--- config.mk ---
export PLATFORM = asap7
export DESIGN_NAME = seven_mux
export DESIGN_NICKNAME = d
export VERILOG_FILES = /design/src/rtl/seven_pkg.sv /design/src/rtl/seven_bin2bcd.sv /design/src/rtl/seven_mux.sv
export SDC_FILE = /design/constraint.sdc
export NUM_CORES = 1
export LEC_CHECK = 0
export BUFFER_PORTS_ARGS = -buffer_cell BUFx2_ASAP7_75t_R
export CAP_MARGIN = 20
export CORE_UTILIZATION = 40
export CORNER = BC
export DETAILED_ROUTE_END_ITERATION = 12
export PLACE_DENSITY = 0.71
export SYNTH_ARGS = -nofsm -noshare
export SYNTH_HDL_FRONTEND = slang
export SYNTH_SLANG_ARGS = --single-unit
export TNS_END_PERCENT = 10
--- constraint.sdc ---
# times in ps, capacitances in fF
create_clock -name clk -period 220 [get_ports clk]
set_input_delay 0 -clock clk [delete_from_list [all_inputs] [get_ports clk]]
set_output_delay 0 -clock clk [all_outputs]
set_load 0.5 [all_outputs]
--- src/rtl/seven_pkg.sv ---
// Shared glyph tables, helpers and converter state type for the seven_mux display driver.
// No logic of its own; glyphs are active-high {g,f,e,d,c,b,a}.
package seven_pkg;

  // Indexed by nibble value; the seven includes segment f.
  localparam logic [15:0][6:0] GLYPH_HEX = {
    7'h71, 7'h79, 7'h5E, 7'h39, 7'h7C, 7'h77, 7'h6F, 7'h7F,
    7'h27, 7'h7D, 7'h6D, 7'h66, 7'h4F, 7'h5B, 7'h06, 7'h3F
  };
  localparam logic [6:0] GLYPH_DASH  = 7'h40;
  localparam logic [6:0] GLYPH_BLANK = 7'h00;

  typedef enum logic [1:0] {
    IDLE,
    SHIFT,
    COMMIT
  } conv_state_t;

  function automatic logic [6:0] hex_to_glyph(input logic [3:0] nib);
    return GLYPH_HEX[nib];
  endfunction

  function automatic logic [63:0] pow10(input int unsigned n);
    logic [63:0] r;
    r = 64'd1;
    for (int unsigned i = 0; i < n; i++) r = r * 64'd10;
    return r;
  endfunction

endpackage

--- src/rtl/seven_bin2bcd.sv ---
// Free-running binary-to-BCD/nibble converter: capture, DATA_W double-dabble shifts, commit.
// Latency capture->done: DATA_W+1 cycles decimal, 1 cycle hex; no backpressure, done is a 1-cycle strobe.
module seven_bin2bcd
  import seven_pkg::*;
#(
  parameter int NUM_DIGITS = 4,
  parameter int DATA_W     = 32
) (
  input  logic                       clk,
  input  logic                       rst,
  input  logic                       start,
  input  logic [DATA_W-1:0]          data,
  input  logic                       hex_mode,
  output logic                       done,
  output logic [NUM_DIGITS-1:0][3:0] digits,
  output logic                       ovf
);

  localparam int BCD_W = 4 * NUM_DIGITS;
  localparam int CNT_W = $clog2(DATA_W);
  localparam logic [63:0] DEC_MAX = pow10(NUM_DIGITS) - 64'd1;

  conv_state_t       state, state_nxt;
  logic [DATA_W-1:0] shreg;
  logic [BCD_W-1:0]  bcd, bcd_adj;
  logic [CNT_W-1:0]  cnt;
  logic              hex_ovf, dec_ovf;

  if (DATA_W > BCD_W) begin : g_hex_ovf
    assign hex_ovf = |data[DATA_W-1:BCD_W];
  end else begin : g_no_hex_ovf
    assign hex_ovf = 1'b0;
  end

  assign dec_ovf = 64'(data) > DEC_MAX;

  always_comb begin
    bcd_adj = bcd;
    for (int i = 0; i < NUM_DIGITS; i++) begin
      if (bcd[4*i +: 4] >= 4'd5) bcd_adj[4*i +: 4] = bcd[4*i +: 4] + 4'd3;
    end
  end

  always_comb begin
    state_nxt = state;
    case (state)
      IDLE:    if (start) state_nxt = hex_mode ? COMMIT : SHIFT;
      SHIFT:   if (cnt == CNT_W'(DATA_W - 1)) state_nxt = COMMIT;
      COMMIT:  state_nxt = IDLE;
      default: state_nxt = IDLE;
    endcase
  end

  always_ff @(posedge clk) begin
    if (rst) begin
      state <= IDLE;
      shreg <= '0;
      bcd   <= '0;
      cnt   <= '0;
      ovf   <= 1'b0;
    end else begin
      state <= state_nxt;
      case (state)
        IDLE: begin
          if (start) begin
            shreg <= data;
            cnt   <= '0;
            bcd   <= hex_mode ? BCD_W'(data) : '0;
            ovf   <= hex_mode ? hex_ovf : dec_ovf;
          end
        end
        SHIFT: begin
          // Digits carried out of the top are lost; the overflow flag covers that case.
          bcd   <= {bcd_adj[BCD_W-2:0], shreg[DATA_W-1]};
          shreg <= shreg << 1;
          cnt   <= cnt + 1'b1;
        end
        default: ;
      endcase
    end
  end

  assign done   = (state == COMMIT);
  assign digits = bcd;

endmodule

--- src/rtl/seven_mux.sv ---
// Multiplexed N-digit 7-segment driver: converter feeds tear-free display registers, scanned per DIGIT_TICKS.
// Outputs registered, 1 cycle from display state/blank_lz/dp; no backpressure, conversion free-runs.
module seven_mux
  import seven_pkg::*;
#(
  parameter int NUM_DIGITS       = 4,
  parameter int DATA_W           = 32,
  parameter int DIGIT_TICKS      = 100000,
  parameter int ANODE_ACTIVE_LOW = 1,
  parameter int SEG_ACTIVE_LOW   = 1
) (
  input  logic                  clk,
  input  logic                  rst,
  input  logic [DATA_W-1:0]     data_seg,
  input  logic                  hex_mode,
  input  logic                  blank_lz,
  input  logic [NUM_DIGITS-1:0] dp,
  output logic [NUM_DIGITS-1:0] anode,
  output logic [6:0]            seg,
  output logic                  dp_out,
  output logic                  overflow,
  output logic                  bcd_valid
);

  localparam int IDX_W  = (NUM_DIGITS > 1) ? $clog2(NUM_DIGITS) : 1;
  localparam int TICK_W = $clog2(DIGIT_TICKS);
  localparam logic [NUM_DIGITS-1:0] ANODE_OFF = {NUM_DIGITS{ANODE_ACTIVE_LOW != 0}};
  localparam logic [6:0]            SEG_OFF   = {7{SEG_ACTIVE_LOW != 0}};

  logic                       conv_done, conv_ovf;
  logic [NUM_DIGITS-1:0][3:0] conv_digits, disp;
  logic                       disp_ovf;
  logic [TICK_W-1:0]          tick;
  logic [IDX_W-1:0]           idx;
  logic [NUM_DIGITS-1:0]      lz_zero;
  logic [NUM_DIGITS-1:0]      onehot;
  logic [6:0]                 glyph;

  seven_bin2bcd #(
    .NUM_DIGITS(NUM_DIGITS),
    .DATA_W    (DATA_W)
  ) u_conv (
    .clk     (clk),
    .rst     (rst),
    .start   (1'b1),
    .data    (data_seg),
    .hex_mode(hex_mode),
    .done    (conv_done),
    .digits  (conv_digits),
    .ovf     (conv_ovf)
  );

  // lz_zero[i]: digit i and every digit above it are zero.
  always_comb begin
    lz_zero = '0;
    lz_zero[NUM_DIGITS-1] = (disp[NUM_DIGITS-1] == 4'd0);
    for (int i = NUM_DIGITS - 2; i >= 0; i--) begin
      lz_zero[i] = lz_zero[i+1] && (disp[i] == 4'd0);
    end
  end

  always_comb begin
    glyph = hex_to_glyph(disp[idx]);
    if (disp_ovf) glyph = GLYPH_DASH;
    else if (blank_lz && (idx != '0) && lz_zero[idx]) glyph = GLYPH_BLANK;
    onehot      = '0;
    onehot[idx] = 1'b1;
  end

  always_ff @(posedge clk) begin
    if (rst) begin
      tick      <= '0;
      idx       <= '0;
      disp      <= '0;
      disp_ovf  <= 1'b0;
      bcd_valid <= 1'b0;
      anode     <= ANODE_OFF;
      seg       <= SEG_OFF;
      dp_out    <= SEG_OFF[0];
    end else begin
      if (tick == TICK_W'(DIGIT_TICKS - 1)) begin
        tick <= '0;
        idx  <= (idx == IDX_W'(NUM_DIGITS - 1)) ? '0 : idx + 1'b1;
      end else begin
        tick <= tick + 1'b1;
      end
      bcd_valid <= conv_done;
      if (conv_done) begin
        disp     <= conv_digits;
        disp_ovf <= conv_ovf;
      end
      anode  <= onehot ^ ANODE_OFF;
      seg    <= glyph ^ SEG_OFF;
      dp_out <= dp[idx] ^ SEG_OFF[0];
    end
  end

  assign overflow = disp_ovf;

endmodule

==> out/qor.csv, run 1 <==
stage,metric,value,unit
sta,final.min_clock_period,211,ps
logic_synthesis,async_flop_share,0,
logic_synthesis,synth_common_cells,"DFFHQNx1 (105), NAND2x1 (78), OA211x2 (68)",
cts,htreeDepth,3,
logic_synthesis,synthesis.instances,598,
min_path,min_from,rst,
grt,grt_max_degree,47,
grt,m2_usage,0.158,
setup_path,critPathRequiredTime,269,ps
cts,cts_setup_buffers,0,
grt,grt_busiest_layer,M3,
routing,vias,5904,
floorplan,rows,52,
cells_and_area,drive_gt1_frac,0.452,
grt,grt_use_m3,0.158,
grt,grt_pass1_wl,2600,µm
place,post-dp-hpwl,1050,µm
sta,relSlewSlack,0.518,
cts,clk_pin_slew,22,ps
power,power.density,18300,nW/µm²
floorplan,core,199,µm²
cts,clk_path_buf_depth,2,
cts,cts_tree,built,
setup_path,startpoint,tick[2],
min_path,hold_class,input port to flip-flop,
logic_synthesis,ys_warn_count,1,
sta,setup_violations,0,
logic_synthesis,synthesis.area,81.1,µm²
cells_and_area,ff_latch_area,30.6,µm²
cells_and_area,n_antenna_cell,0,
power,power.leakage,0.0552,µW
cells_and_area,nFillCells,910,
power,vdd_drop_max,5.39,mV
routing,dr.pass1.iters,4,
cells_and_area,multiInputGateArea,44.9,µm²
logic_synthesis,ys_seq_elements,105,
cells_and_area,stdcell_area,95.3,µm²
sta,rsz0062_at_grt,false,
setup_path,critical_path_class,flip-flop to flip-flop,
routing,m3WireLength,800,µm
cts,numCtsBuffers,9,
cts,cts_resized,0,
logic_synthesis,avgSynthCellArea,0.136,µm²
sta,setup_ws,8.59,ps
routing,drc,0,
setup_path,timing.rr.start,tick[2],
sta,worstMarginPinSlew,154,ps
sta,drv_slew,0,
grt,first_global_vias,5827,
routing,wl_m2,604,µm
logic_synthesis,yosys.cell_count.top_type,DFFHQNx1,
cts,root_buffer,BUFx4,
status,status,finished clean,
cells_and_area,area_delta_synth_final,17.5,%
sta,hold_viol_final,0,
routing,dr.first_iter.drc_count,189,
logic_synthesis,synth_top_flop_cell,DFFHQNx1,
routing,routed_wl,1570,µm
cts,cts.sinks,105,
grt,m4_usage,0.0245,
sta,setup_tns,0,ps
setup_path,cp-end-kind,flip-flop,
floorplan,initial_core_util,0.407,
cells_and_area,num-nets-final,771,
logic_synthesis,synth_nets,638,
sta,fmax,4730,MHz
setup_path,arrival,260,ps
place,place_congestion,0.576,
sta,hold_ws,1.86,ps
setup_path,critPathLaunchType,flip-flop,
grt,overflow,0,
floorplan,die_w,16.2,µm
logic_synthesis,synthTopCellsByArea,"DFFHQNx1 (38%), OA211x2 (9.8%), AOI211x1 (8.6%)",
grt,grt_util_all_layers,0.0736,
logic_synthesis,synth_top_cell_by_area,DFFHQNx1,
routing,dr_wl_m4,141,µm
place,io_buffers,53,
setup_path,cp_max_fo,14,
sta,period_share,0.961,
logic_synthesis,ys_seq_area_frac,0.377,
cts,clk_latency,50,ps
run,maxCapViolCount,0,
logic_synthesis,post_synth_num_cell_types,34,
floorplan,die_h,16.2,µm
routing,ant_nets,0,
place,dp_slack,5.43,ps
place,placed_cell_area,86.5,µm²
routing,vias_per_cell,7.03,
floorplan,num_io_pins,54,
power,total_power,1740,µW
routing,routedWlPerCell,1.87,µm
sta,skew,3.82,ps
logic_synthesis,synth_top_cell_area_share,0.377,
floorplan,dieArea,264,µm²
[cell type report]
class,instances,area share
clock inverter,1,0.000765
timing repair buffer,166,0.132
multi-input combinational,396,0.471
clock buffer,15,0.0190
sequential,105,0.321
tap,104,0.0318
inverter,53,0.0243
[power by group]
group          total [µW]  internal (µW)  switching [µW]
registers             862            804            57.7
logic                 447            241             205
clock network         435            200             236
total                1740           1250             499
[state kept, by name, summed over array words and instances, names as in the netlist, 4 cells and up]
name and count:
u_conv.cnt 5, anode 4, tick 17, u_conv.shreg 32
disp 16, seg 7, u_conv.digits 16
[critical path: stages (launching register included)]
cell and delay [ps]:
DFFHQNx1 46, OR5x1 39, BUFx3 20, INVx1 7, AND4x1 31, NOR2x1 38, AND2x4 28
[cell families after synthesis]
kind of cell / synth area share
XOR/XNOR: 0.0140
AND/OR/NAND/NOR: 0.229
AO/OA/AOI/OAI: 0.311
buffers and inverters: 0.0688
flip-flops: 0.377
[layer usage]
layer | share of wire | vias to the layer above
M6 | 0 | 0
M3 | 0.51 | 288
M7 | 0 | -
M5 | 0.016 | 0
M2 | 0.38 | 3176
M4 | 0.090 | 29
M1 | - | 2411
[final timing paths]
| check | end | slack (ps) | cells past startpoint |
|---|---|---|---|
| worst max-delay path | tick[16] | 9 | 6 |
| worst min-delay path | anode[1] | 2 | 4 |
| worst max register to register | tick[16] | 9 | 6 |
| worst min register to register | u_conv.shreg[5] | 41 | 1 |
[cells in the final DEF, fill, tap and decap left out, types with 3 or more instances in the layout]
cell type,Yosys,layout
AND2x2,23,23
AND3x1,25,25
AND4x1,8,8
AO211x2,10,10
AO21x1,20,20
AO221x1,9,9
AOI211x1,40,40
AOI21x1,6,6
BUFx2,40,151
BUFx3,4,15
BUFx4,0,9
BUFx6f,0,3
DFFHQNx1,105,104
INVx1,53,53
NAND2x1,78,78
NOR2x1,20,20
OA211x2,68,68
OA21x2,11,11
OA222x2,10,10
OAI21x1,4,4
OR2x2,19,19
OR3x1,18,18
OR4x1,5,5
OR5x1,6,6
XNOR2x2,5,5
[what timing repair did]
| item | CTS | global route |
|---|---|---|
| hold endpoints to repair | 56 | 0 |
| endpoints found under the setup margin | 0 | 0 |
| hold buffers | 95 | 0 |
[stage by stage]
stage	instances	util
finish	840	0.478
global route	840	0.478
CTS	840	0.478
detailed placement	729	0.434
global placement	729	0.434
floorplan	598	-
Note: power is estimated with default switching activity, not from simulation.
==> inputs of run 2 (changes only) <==
--- a/config.mk
+++ b/config.mk
@@ -7,10 +7,12 @@
 export LEC_CHECK = 0
 export BUFFER_PORTS_ARGS = -buffer_cell BUFx2_ASAP7_75t_R
 export CAP_MARGIN = 20
-export CORE_UTILIZATION = 40
+export CELL_PAD_IN_SITES_DETAIL_PLACEMENT = 1
+export CELL_PAD_IN_SITES_GLOBAL_PLACEMENT = 1
+export CORE_UTILIZATION = 48
 export CORNER = BC
 export DETAILED_ROUTE_END_ITERATION = 12
-export PLACE_DENSITY = 0.71
+export PLACE_DENSITY = 0.93
 export SYNTH_ARGS = -nofsm -noshare
 export SYNTH_HDL_FRONTEND = slang
 export SYNTH_SLANG_ARGS = --single-unit
==> out/qor.csv, run 2 (synthesized netlist as in run 1, its figures left out) <==
stage,metric,value,unit,change
floorplan,die_w,15,µm,-7.6%
setup_path,critical_path_class,flip-flop to flip-flop,,
cells_and_area,ff_latch_area,30.6,µm²,unchanged
cells_and_area,num-nets-final,759,,-1.6%
routing,dr.first_iter.drc_count,172,,-9.0%
sta,worstMarginPinSlew,117,ps,-36.9 ps
setup_path,cp-end-kind,flip-flop,,
min_path,hold_path_end,u_conv.shreg[21],,
min_path,min_from,data_seg[21],,
sta,skew,3.72,ps,-0.0952 ps
floorplan,dieArea,225,µm²,-15%
power,vdd_drop_max,4.90,mV,-9.1%
power,power.leakage,0.0547,µW,-0.75%
sta,period_share,0.931,,-0.0299
floorplan,num_io_pins,54,,unchanged
cells_and_area,multiInputGateArea,45.0,µm²,+0.13%
cts,root_buffer,BUFx4,,
sta,setup_tns,0,ps,unchanged
floorplan,core,164,µm²,-18%
cells_and_area,largest_reg_flops,32,,unchanged
grt,grt_max_degree,53,,+13%
power,total_power,1750,µW,+0.53%
grt,grt_util_all_layers,0.109,,+0.0354
grt,first_global_vias,6070,,+4.2%
setup_path,cp_max_fo,14,,unchanged
setup_path,critPathRequiredTime,269,ps,about the same
cells_and_area,top_regs,"u_conv.shreg x32, tick x17",,
routing,routedWlPerCell,2.49,µm,+33%
routing,wl_m2,674,µm,+12%
grt,grt_pass1_wl,3170,µm,+22%
power,power.density,18600,nW/µm²,+1.7%
sta,fmax,4880,MHz,+3.2%
cells_and_area,final_cell_mix,"BUFx2 (135), DFFHQNx1 (104), NAND2x1 (78)",,
cts,htreeDepth,3,,unchanged
routing,vias,6288,,+6.5%
cells_and_area,final_common_cell,BUFx2,,
cells_and_area,largest-register,u_conv.shreg,,
routing,m3WireLength,1140,µm,+43%
cts,clk_path_buf_depth,2,,unchanged
cts,numCtsBuffers,9,,unchanged
status,status,finished clean,,
setup_path,r2r_end,tick[16],,
floorplan,rows,47,,-9.6%
cells_and_area,nFillCells,1153,,+27%
cells_and_area,n_antenna_cell,0,,unchanged
sta,rsz0062_at_grt,false,,
cts,clk_latency,50,ps,about the same
setup_path,timing.rr.start,tick[2],,
floorplan,initial_core_util,0.493,,+0.0864
cts,cts.sinks,105,,unchanged
min_path,hold_class,input port to flip-flop,,
routing,dr_wl_m4,183,µm,+30%
cts,cts_setup_buffers,0,,unchanged
routing,drc,0,,unchanged
min_path,hold_depth,6,,+2
setup_path,r2r_cells,6,,unchanged
grt,overflow,0,,unchanged
floorplan,die_h,15,µm,-7.6%
setup_path,arrival,254,ps,-6 ps
cells_and_area,drive_gt1_frac,0.445,,-0.00769
place,post-dp-hpwl,1190,µm,+13%
setup_path,critPathLaunchType,flip-flop,,
cts,clk_pin_slew,22,ps,about the same
routing,ant_nets,0,,unchanged
sta,final.min_clock_period,205,ps,-6.58 ps
place,place_congestion,0.535,,-7.1%
sta,drv_slew,0,,unchanged
sta,hold_viol_final,0,,unchanged
setup_path,ff2ff_setup_slack,15,ps,+7 ps
sta,setup_violations,0,,unchanged
routing,routed_wl,2030,µm,+29%
routing,vias_per_cell,7.69,,+9.4%
cells_and_area,area_delta_synth_final,16.1,%,
place,io_buffers,53,,unchanged
cts,cts_tree,built,,
run,maxCapViolCount,0,,unchanged
sta,relSlewSlack,0.633,,+0.115
routing,dr.pass1.iters,6,,+2
## run 2: cell count changes in the layout (fill, tap and decap cells not counted)
cell,delta
BUFx12,+2
BUFx2,-16
BUFx24,-1
BUFx3,+3
NOR2x1,-1
NOR2x2,+1
## run 2: final cells by class
| type | instances | area share |
|---|---|---|
| clock inverters | 1 | 0.000774 |
| multi-input cells | 396 | 0.477 |
| inverters | 53 | 0.0246 |
| well taps | 94 | 0.0291 |
| flip-flops and latches | 105 | 0.325 |
| clock buffers | 15 | 0.0187 |
| repair buffers | 154 | 0.124 |
## run 2: power breakdown
group | switching, µW | internal [µW] | total, µW
sequential | 60.3 | 804 | 864
combinational | 221 | 235 | 456
clock | 238 | 195 | 433
## run 2: worst max-delay path by stage
stage | start | endpoint | slack [ps] | depth (start not counted)
after global routing | tick[2] | tick[16] | 12 | 6
final | tick[2] | tick[16] | 15 | 6
after global placement | tick[2] | tick[1] | 8 | 6
after CTS | tick[2] | tick[16] | 5 | 6
after detailed placement | tick[2] | tick[1] | 2 | 6
after floorplan | tick[0] | tick[12] | 17 | 6
## run 2: routing by layer
| metal | vias to the layer above | part of all wire | GRT usage |
|---|---|---|---|
| M1 | 2387 | - | - |
| M2 | 3453 | 0.33 | 0.222 |
| M3 | 411 | 0.56 | 0.252 |
| M4 | 37 | 0.090 | 0.0278 |
| M7 | - | 0 | 0 |
| M5 | 0 | 0.017 | 0.0206 |
| M6 | 0 | 0 | 0 |
## run 2: metrics by stage
step	utilization	area (µm²)	hold slack (ps)	setup slack [ps]	instances
floorplan	-	81.1	8.36	17.3	598
global route	0.573	94.2	0.516	11.6	818
finish	0.573	94.2	1.44	15.2	818
CTS	0.572	94.1	0.0148	4.65	817
detailed placement	0.526	86.5	26.8	2.14	722
global placement	0.526	86.5	26.2	7.81	722
## run 2: critical path, stage by stage (launching register included)
cell	delay, ps
DFFHQNx1	47
OR5x1	41
BUFx3	21
INVx1	7
AND4x1	34
NOR2x2	28
AND2x4	24
## run 2: timing repair
item / in CTS / in global routing
endpoints found under the setup margin: 0 / 2
hold endpoints to repair: 53 / 1
hold buffers: 79 / 1
resized for setup: 0 / 1
